### src/rtl/multicycle_ctrl.sv
// Multicycle IF/ID/EX/MEM/WB control FSM for the RV32I subset the 32-bit ALU datapath supports.
// Latches the fetched instruction and drives ALU opcode, datapath and memory strobes.
module multicycle_ctrl #(
  parameter int unsigned MEM_WAIT = 0
) (
  input  logic        clk,
  input  logic        rst,
  input  logic [31:0] instr,
  input  logic        zero,
  output logic [3:0]  alu_op,
  output logic        alu_src,
  output logic        mem_read,
  output logic        mem_write,
  output logic        mem_to_reg,
  output logic        reg_write,
  output logic        load_pc,
  output logic        pc_src,
  output logic [2:0]  state
);

  typedef enum logic [2:0] {
    StIf  = 3'd0,
    StId  = 3'd1,
    StEx  = 3'd2,
    StMem = 3'd3,
    StWb  = 3'd4
  } state_e;

  localparam logic [3:0] AluAnd = 4'b0000;
  localparam logic [3:0] AluOr  = 4'b0001;
  localparam logic [3:0] AluAdd = 4'b0010;
  localparam logic [3:0] AluSub = 4'b0110;
  localparam logic [3:0] AluSlt = 4'b0111;
  localparam logic [3:0] AluSrl = 4'b1000;
  localparam logic [3:0] AluSll = 4'b1001;
  localparam logic [3:0] AluSra = 4'b1010;
  localparam logic [3:0] AluXor = 4'b1101;

  state_e      state_q, state_d;
  logic [31:0] ir_q, ir_d;
  logic [3:0]  wcnt_q, wcnt_d;

  logic [6:0] opcode;
  logic [2:0] funct3;
  logic       is_alu, is_lw, is_sw, is_beq, rd_nonzero;
  logic [3:0] dec_op;
  logic       dec_src;
  logic       unused_ir;

  assign opcode     = ir_q[6:0];
  assign funct3     = ir_q[14:12];
  assign rd_nonzero = |ir_q[11:7];
  assign unused_ir  = ^{ir_q[31], ir_q[29:15]};

  // Instruction decode; anything not recognised falls through as a NOP-like ADD.
  always_comb begin
    is_alu  = 1'b0;
    is_lw   = 1'b0;
    is_sw   = 1'b0;
    is_beq  = 1'b0;
    dec_op  = AluAdd;
    dec_src = 1'b0;
    case (opcode)
      7'b0110011, 7'b0010011: begin
        if (funct3 != 3'b011) begin
          is_alu  = 1'b1;
          // opcode[5] separates R-type (register op2) from I-ALU (immediate op2)
          dec_src = ~opcode[5];
          case (funct3)
            3'b000:  dec_op = (opcode[5] && ir_q[30]) ? AluSub : AluAdd;
            3'b001:  dec_op = AluSll;
            3'b010:  dec_op = AluSlt;
            3'b100:  dec_op = AluXor;
            3'b101:  dec_op = ir_q[30] ? AluSra : AluSrl;
            3'b110:  dec_op = AluOr;
            3'b111:  dec_op = AluAnd;
            default: dec_op = AluAdd;
          endcase
        end
      end
      7'b0000011: begin
        if (funct3 == 3'b010) begin
          is_lw   = 1'b1;
          dec_src = 1'b1;
        end
      end
      7'b0100011: begin
        if (funct3 == 3'b010) begin
          is_sw   = 1'b1;
          dec_src = 1'b1;
        end
      end
      7'b1100011: begin
        if (funct3 == 3'b000) begin
          is_beq = 1'b1;
          dec_op = AluSub;
        end
      end
      default: ;
    endcase
  end

  always_comb begin
    state_d    = state_q;
    ir_d       = ir_q;
    wcnt_d     = wcnt_q;
    alu_op     = AluAdd;
    alu_src    = 1'b0;
    mem_read   = 1'b0;
    mem_write  = 1'b0;
    mem_to_reg = 1'b0;
    reg_write  = 1'b0;
    load_pc    = 1'b0;
    pc_src     = 1'b0;
    unique case (state_q)
      StIf: begin
        ir_d    = instr;
        state_d = StId;
      end
      StId: state_d = StEx;
      StEx: begin
        alu_op  = dec_op;
        alu_src = dec_src;
        if (is_beq) begin
          load_pc = 1'b1;
          pc_src  = zero;
          state_d = StIf;
        end else begin
          state_d = StMem;
        end
      end
      StMem: begin
        alu_op    = dec_op;
        alu_src   = dec_src;
        mem_read  = is_lw;
        mem_write = is_sw;
        if (32'(wcnt_q) < MEM_WAIT) begin
          wcnt_d = wcnt_q + 4'd1;
        end else begin
          wcnt_d  = 4'd0;
          state_d = StWb;
        end
      end
      StWb: begin
        alu_op     = dec_op;
        alu_src    = dec_src;
        load_pc    = 1'b1;
        reg_write  = (is_alu || is_lw) && rd_nonzero;
        mem_to_reg = is_lw;
        state_d    = StIf;
      end
      default: state_d = StIf;
    endcase
  end

  always_ff @(posedge clk) begin
    if (rst) begin
      state_q <= StIf;
      ir_q    <= 32'd0;
      wcnt_q  <= 4'd0;
    end else begin
      state_q <= state_d;
      ir_q    <= ir_d;
      wcnt_q  <= wcnt_d;
    end
  end

  assign state = state_q;

endmodule

### config.mk
export PLATFORM = ihp-sg13g2
export DESIGN_NAME = multicycle_ctrl
export DESIGN_NICKNAME = d
export VERILOG_FILES = /design/src/rtl/multicycle_ctrl.sv
export SDC_FILE = /design/constraint.sdc
export NUM_CORES = 1
export LEC_CHECK = 0
export ABC_CLOCK_PERIOD_IN_PS = 1000
export BUFFER_PORTS_ARGS = -buffer_cell sg13g2_buf_2
export CAP_MARGIN = 20
export CORE_UTILIZATION = 39
export DETAILED_ROUTE_END_ITERATION = 7
export PLACE_DENSITY = 0.73
export SKIP_LAST_GASP = 1
export SYNTH_ARGS = -nofsm -noshare
export SYNTH_HDL_FRONTEND = slang
export SYNTH_SLANG_ARGS = --single-unit
### constraint.sdc
create_clock -name clk -period 1 [get_ports clk]
set_input_delay 0.05 -clock clk [delete_from_list [all_inputs] [get_ports clk]]
set_output_delay 0.05 -clock clk [all_outputs]
set_load 0.05 [all_outputs]
==> results.cfg, run 1 <==
[placed_design]
io_buffers = 32
gp_congestion = 0.479
place_area_sq_um = 2500
dp.cells = 197
dpl.hpwl_mm = 3.35

[grt]
grt_overflow = 0
grt.total_usage_pct = 5.64
grt_pass1_wl_mm = 6.76
antenna_found_initial = 0
grt_pass1_vias = 1167
grt_max_degree = 9

[floorplanning]
taps = 0
core_sq_um = 4740
die_area_sq_um = 11000
dieHeight_um = 105
io_pins = 49
start_util_pct = 40.4
die_w_um = 105
rows = 18

[logic_synthesis]
synth.distinct_cells = 27
yosysMostFrequentCell = nand2_1
synth_area_leaders = dfrbpq_1, nand2_1, a21oi_1
netlist_instances = 130
synth_top_flop_cell = dfrbpq_1
synth_top_area_share_pct = 48.6
syn-cell-area_sq_um = 1910
syn_area_per_cell_sq_um = 14.7
synth_common_cells = nand2_1, dfrbpq_1, a21oi_1
ys_warn_count = 1
yosys.area.top_type = dfrbpq_1
ys_seq_elements = 19
yosysSeqAreaShare_pct = 48.6

[setup_path]
crit_slowest_cell = or4_1
r2r_slack_ns = 0.05
critPathCaptureType = output port
crit_fanout = 2
worst-endpoint-required_ns = 0.95
arrival_ns = 1.14
crit_type = register to output port
max_stage_delay_ns = 0.21
path_cells = or2_1 -> or4_1 -> nand2b_2 -> a221oi_1 -> buf_2
startpoint_type = register

[route]
via_per_inst = 5.09
num_vias = 1100
ant_nets = 0
drt_iter0_drc = 63
post-route-drc-count = 0
wire_per_inst_um = 19.4
wirelength_mm = 4.19
drt_pass1_iterations = 4

[timing]
tightest_slew_ns = 0.196
slew_violations = 0
fmax_mhz = 841
fin_skew_ns = 0.00230
drv_fanout = 0
timing.final.crit_share_pct = 119
fin_ws_ns = -0.189
finalHoldViolCount = 0
finalSetupViolCount = 11
min_period_ns = 1.19
rsz0062_at_grt = true
slew_headroom_pct = 92.2
hold_slack_ns = 0.0296

[layout]
area_growth_pct = 47.0
fin_nets = 251
drive_above_1_share_pct = 28.7
final_util_pct = 59.4
diodes = 0
finalNonFillerCells = 216
design_area_sq_um = 2810

[clocking]
insertion_delay_ns = 0.19
cts.sinks = 19
cts_buffers = 5
path_clk_slew_ns = 0.04
postCtsHoldBufs = 0
cts_tree = built
cts_max_path_buffers = 2
cts_root_buf = buf_4
htreeDepth = 2

[power]
p_per_area_nw_per_um2 = 627
power_leakage_uw = 0.137
ir_worst_vdd_mv = 6.79
p_total_uw = 1770

[min_path]
hold_class = input port to register

[job]
max_cap_viol_count = 0

[outcome]
violations = negative setup slack
status = complete, but fails checks
worst paths after layout:
path,to,startpoint,cells past startpoint
worst max-delay path,reg_write,ir_q[3],5
worst min register to register,ir_q[8],ir_q[8],2
worst min-delay path,ir_q[0],instr[0],3
worst max register to register,state[1],ir_q[3],6
flip-flops by register name, summed over array words and instances, names as in the netlist:
register / count
ir_q: 16
state: 3
metrics by stage:
stage               setup WS, ns  setup TNS [ns]
floorplan                 -0.224          -0.450
global placement          0.0139               0
detailed placement       -0.0125         -0.0125
CTS                       -0.189           -1.27
global route              -0.254           -2.09
finish                    -0.189           -1.20
cell families after synthesis:
logic type	after synthesis	synth area share [%]
AO/OA/AOI/OAI	25	12.6
flip-flops	19	48.6
XOR/XNOR	1	0.758
other	1	0.379
AND/OR/NAND/NOR	73	33.6
buffers and inverters	11	4.08
per-layer routing:
| layer | GRT usage [%] | wire [um] |
|---|---|---|
| Metal2 | 15.8 | 2440 |
| Metal3 | 7.78 | 1680 |
| Metal4 | 0 | 64 |
| Metal5 | 0 | 0 |
power breakdown:
group          switching (uW)  internal [uW]  total, uW
Sequential               23.4           1100       1130
Clock                     176            198        374
Combinational             148            115        263
cells in the final DEF, fill, tap and decap left out, drive strengths merged, types with 3 or more instances in the layout:
cell type  count
nand2         34
nor3           4
nand2b         4
buf           73
tiehi         19
a21oi         18
nor4           3
o21ai          3
or2            3
inv            6
nor2           8
nand4          3
nand3b         3
dfrbpq        19
nor2b          3
area by class of cell:
class	instances	area, sq um
fill	268	1920
multi-input combinational	99	942
sequential	19	942
timing repair buffer	67	680
tie	19	138
clock buffer	6	79.8
inverter	5	27.2
clock inverter	1	5.44
worst max-delay path: cells and delay by family (launching register included):
family,cells,cell delay [ns]
compound gates,1,0.14
buf+inv,1,0.19
simple gates,3,0.44
flops,1,0.18
timing repair:
item | CTS | global route
endpoints found under the hold margin | 0 | 0
setup endpoints to repair | 11 | 21
pin swaps | 11 | 6
cloned | 0 | 0
setup buffers | 10 | 2
resized for setup | 23 | 4
(Power assumes the default switching activity.)
==> inputs of run 2 (changes only) <==
--- a/config.mk
+++ b/config.mk
@@ -8,6 +8,7 @@
 export ABC_CLOCK_PERIOD_IN_PS = 1000
 export BUFFER_PORTS_ARGS = -buffer_cell sg13g2_buf_2
 export CAP_MARGIN = 20
+export CORE_ASPECT_RATIO = 1.25
 export CORE_UTILIZATION = 39
 export DETAILED_ROUTE_END_ITERATION = 7
 export PLACE_DENSITY = 0.73
==> results.cfg, run 2 (synthesis gave the netlist of run 1 again) <==
[route]
metal2_length_mm = 2.51
via_per_inst = 5.17
drt_iter0_drc = 100
wire_per_inst_um = 19.8
num_vias = 1142
drt_pass1_iterations = 4
ant_nets = 0
metal3_length_mm = 1.55
wirelength_mm = 4.38
wl_metal4_um = 325
post-route-drc-count = 0

[grt]
grt_max_degree = 9
grt_pass1_wl_mm = 6.80
antenna_found_initial = 0
grt.total_usage_pct = 5.75
grt_overflow = 0
grt_pass1_vias = 1121

[timing]
rsz0062_at_grt = true
finalHoldViolCount = 0
fin_ws_ns = -0.225
fmax_mhz = 816
fin_skew_ns = 0.00358
min_period_ns = 1.23
slew_violations = 0
slew_headroom_pct = 91.6
finalSetupViolCount = 11
drv_fanout = 0
hold_slack_ns = 0.0345
timing.final.crit_share_pct = 123
tightest_slew_ns = 0.210

[layout]
diodes = 0
design_area_sq_um = 2930
fin_nets = 256
largest_reg_flops = 16
layout_common_cells = nand2_1, buf_2, buf_1, tiehi, a21oi_1
drive_above_1_share_pct = 31.7
area_growth_pct = 53.2
final_util_pct = 62.2
regMostFlops = ir_q
nFillCells = 252
mostFrequentLayoutCell = nand2_1

[setup_path]
max_stage_delay_ns = 0.22
arrival_ns = 1.18
critPathCaptureType = output port
crit_type = register to output port
worst-endpoint-required_ns = 0.95
crit_fanout = 2
crit_family = simple AND/OR/NAND/NOR gates
path_common_cell = buf_8
path_buf_inv = 3
path_cells = or2_1 -> or4_1 -> nand2b_2 -> buf_1 -> buf_8 -> nor2_2 -> buf_8
crit_slowest_cell = or4_1
startpoint_type = register
r2r_slack_ns = 0.02

[clocking]
cts_max_path_buffers = 2
htreeDepth = 2
cts_root_buf = buf_4
path_clk_slew_ns = 0.04
postCtsHoldBufs = 0
cts.sinks = 19
cts_buffers = 5
insertion_delay_ns = 0.18
cts_tree = built

[floorplanning]
rows = 20
core_sq_um = 4720
dieHeight_um = 113
io_pins = 49
start_util_pct = 40.6
die_w_um = 97.7
die_area_sq_um = 11100
taps = 0

[placed_design]
dpl.hpwl_mm = 3.31
pre_cts_ws_ns = 0.0125
gp_congestion = 0.493
io_buffers = 32
place_area_sq_um = 2490

[power]
p_per_area_nw_per_um2 = 607
power_leakage_uw = 0.131
ir_worst_vdd_mv = 5.14

[min_path]
hold_class = input port to register

[job]
max_cap_viol_count = 0

[outcome]
status = complete, but fails checks
violations = negative setup slack
-- run 2: what timing repair did --
item,CTS,global route
endpoints found under the setup margin,11,22
cloned,0,0
resized for setup,23,15
pin swaps,10,9
setup buffers,11,9
-- run 2: report_power, final --
| group | switching, uW | total, uW | internal (uW) |
|---|---|---|---|
| registers | 23.1 | 1130 | 1110 |
| logic | 153 | 286 | 133 |
| clock network | 167 | 364 | 198 |
| total | 343 | 1780 | 1440 |
-- run 2: final cells by class --
| type | instances | area (sq um) | share of cell area [%] |
|---|---|---|---|
| timing repair buffer | 72 | 787 | 26.9 |
| clock inverter | 1 | 5.44 | 0.186 |
| inverter | 5 | 27.2 | 0.928 |
| tie | 19 | 138 | 4.70 |
| multi-input combinational | 99 | 951 | 32.4 |
| sequential | 19 | 943 | 32.2 |
| clock buffer | 6 | 79.8 | 2.72 |
-- run 2: routing by layer --
metal / part of all wire [%] / vias to the layer above / track usage, %
Metal3: 35 / 50 / 7.74
Metal5: 0 / - / 0
Metal1: - / 619 / -
Metal2: 57 / 473 / 16.3
Metal4: 7.4 / 0 / 0.182
-- run 2: path summary, 6_finish.rpt --
kind | startpoint | to | cells past startpoint
worst min-delay path | instr[6] | ir_q[6] | 3
worst max-delay path | ir_q[2] | mem_to_reg | 7
worst min register to register | ir_q[8] | ir_q[8] | 2
worst max register to register | ir_q[2] | state[1] | 6
-- run 2: tightest hold or removal path: cells and delay by family --
| kind | cells | cell delay, ns |
|---|---|---|
| buf+inv | 1 | 0.06 |
| simple gates | 1 | 0.03 |
| compound gates | 1 | 0.05 |
-- run 2: per-stage QoR --
| stage | setup TNS (ns) | std cells | total power (uW) |
|---|---|---|---|
| global placement | 0 | 195 | 1370 |
| floorplan | -0.450 | 148 | 1290 |
| global route | -2.62 | 221 | 1860 |
| detailed placement | 0 | 195 | 1380 |
| CTS | -1.32 | 213 | 1760 |
| finish | -1.63 | 221 | 1780 |
==> inputs of run 3 (changes only) <==
--- a/config.mk
+++ b/config.mk
@@ -16,3 +16,4 @@
 export SYNTH_ARGS = -nofsm -noshare
 export SYNTH_HDL_FRONTEND = slang
 export SYNTH_SLANG_ARGS = --single-unit
+export TNS_END_PERCENT = 5
==> results.cfg, run 3 (synthesis gave the netlist of run 1 again) <==
[grt]
use_metal4_pct = 0.182
antenna_found_initial = 0
grt.total_usage_pct = 5.39
grt_pass1_wl_mm = 6.36
top_usage_layer = Metal2
grt_pass1_vias = 1082
grt_overflow = 0
globalRoutemetal2Util_pct = 14.7
metal3_usage_pct = 7.68
grt_max_degree = 9

[timing]
finalHoldViolCount = 0
drv_fanout = 0
rsz0062_at_grt = true
slew_headroom_pct = 92.4
finalSetupTns_ns = -1.80
fin_skew_ns = 0.00160
fmax_mhz = 830
finalSetupViolCount = 13
hold_slack_ns = 0.0315
tightest_slew_ns = 0.192
slew_violations = 0
timing.final.crit_share_pct = 121
fin_ws_ns = -0.205
min_period_ns = 1.21

[route]
via_per_inst = 5.40
wirelength_mm = 4.19
post-route-drc-count = 0
drt_iter0_drc = 55
ant_nets = 0
num_vias = 1107
wire_per_inst_um = 20.5
drt_pass1_iterations = 4

[floorplanning]
rows = 20
taps = 0
die_w_um = 97.7
start_util_pct = 40.6
die_area_sq_um = 11100
core_sq_um = 4720
dieHeight_um = 113
io_pins = 49

[setup_path]
max_stage_delay_ns = 0.27
crit_fanout = 7
arrival_ns = 1.16
rr_worst_depth = 7
worst-endpoint-required_ns = 0.95
crit_family = buffers and inverters
r2r-start = ir_q[14]
startpoint_type = register
r2r-end = state[1]
critPathCaptureType = output port
path_cells = buf_1 -> nand3b_1 -> nor3_1 -> buf_2
crit_slowest_cell = dfrbpq_1
crit_type = register to output port
r2r_slack_ns = -0.06
path_buf_inv = 2

[clocking]
path_clk_slew_ns = 0.04
postCtsHoldBufs = 0
htreeDepth = 2
cts_max_path_buffers = 2
cts.sinks = 19
cts_buffers = 5
cts_tree = built
cts_root_buf = buf_4
insertion_delay_ns = 0.18

[power]
power_leakage_uw = 0.140
p_per_area_nw_per_um2 = 654
ir_worst_vdd_mv = 6.95

[placed_design]
io_buffers = 32
dpl.hpwl_mm = 3.35
place_area_sq_um = 2450
gp_congestion = 0.488
dp.cells = 194

[min_path]
holdPathStages = 3
min_from = instr[6]
hold_class = input port to register
min_to = ir_q[6]

[layout]
layout_common_cells = nand2_1, buf_2, buf_1, tiehi, a21oi_1
largest_reg_flops = 16
fin_nets = 240
mostFrequentLayoutCell = nand2_1
regMostFlops = ir_q
diodes = 0
design_area_sq_um = 2640
finalNonFillerCells = 205
final_util_pct = 56.0
drive_above_1_share_pct = 23.4
area_growth_pct = 38.0

[outcome]
status = complete, but fails checks
violations = negative setup slack

[job]
max_cap_viol_count = 0
run 3: changes by cell type in the layout (fill, tap and decap cells not counted), sizes merged:
cell	change
buf	-16
run 3: how the worst max path moves through the flow:
| stage | start | endpoint | slack (ns) | cells after the start |
|---|---|---|---|---|
| after floorplan | ir_q[14] | reg_write | -0.22 | 4 |
| after global routing | state[0] | mem_write | -0.29 | 4 |
| after CTS | ir_q[2] | reg_write | -0.18 | 5 |
| after detailed placement | ir_q[14] | load_pc | -0.02 | 5 |
| after global placement | ir_q[14] | load_pc | -0.006 | 5 |
| final | state[0] | mem_write | -0.21 | 4 |
run 3: power breakdown:
part           total [uW]  internal [uW]  switching (uW)
sequential           1130           1100            29.4
combinational         230           94.8             135
clock                 366            198             168
run 3: tightest hold or removal path: cells and delay by family:
family / cells / cell delay (ns)
buffers and inverters: 1 / 0.06
AND/OR/NAND/NOR: 1 / 0.03
AO/OA/AOI/OAI: 1 / 0.05
run 3: layer usage:
metal   share of wire [%]  vias to the layer above  routed length, um
Metal1                  -                      585                  -
Metal2                 56                      499               2370
Metal3                 40                       23               1670
Metal4                3.7                        0                156
Metal5                  0                        -                  0
run 3: what timing repair did:
item,in CTS,in global routing
setup buffers,2,2
setup endpoints to repair,11,22
pin swaps,1,3
gates resized for setup,7,5
run 3: cell type report:
class,instances,area (sq um)
sequential,19,936
multi-input combinational,99,924
timing repair buffer,56,532
clock buffer,6,79.8
clock inverter,1,5.44
tie,19,138
fill,287,2080
inverter,5,27.2
run 3: metrics by stage:
stage                     worst slack [ns]  power (uW)
after global placement            -0.00597        1360
final                               -0.205        1730
after detailed placement           -0.0175        1370
after CTS                           -0.178        1740
after global routing                -0.286        1800
after floorplan                     -0.224        1290
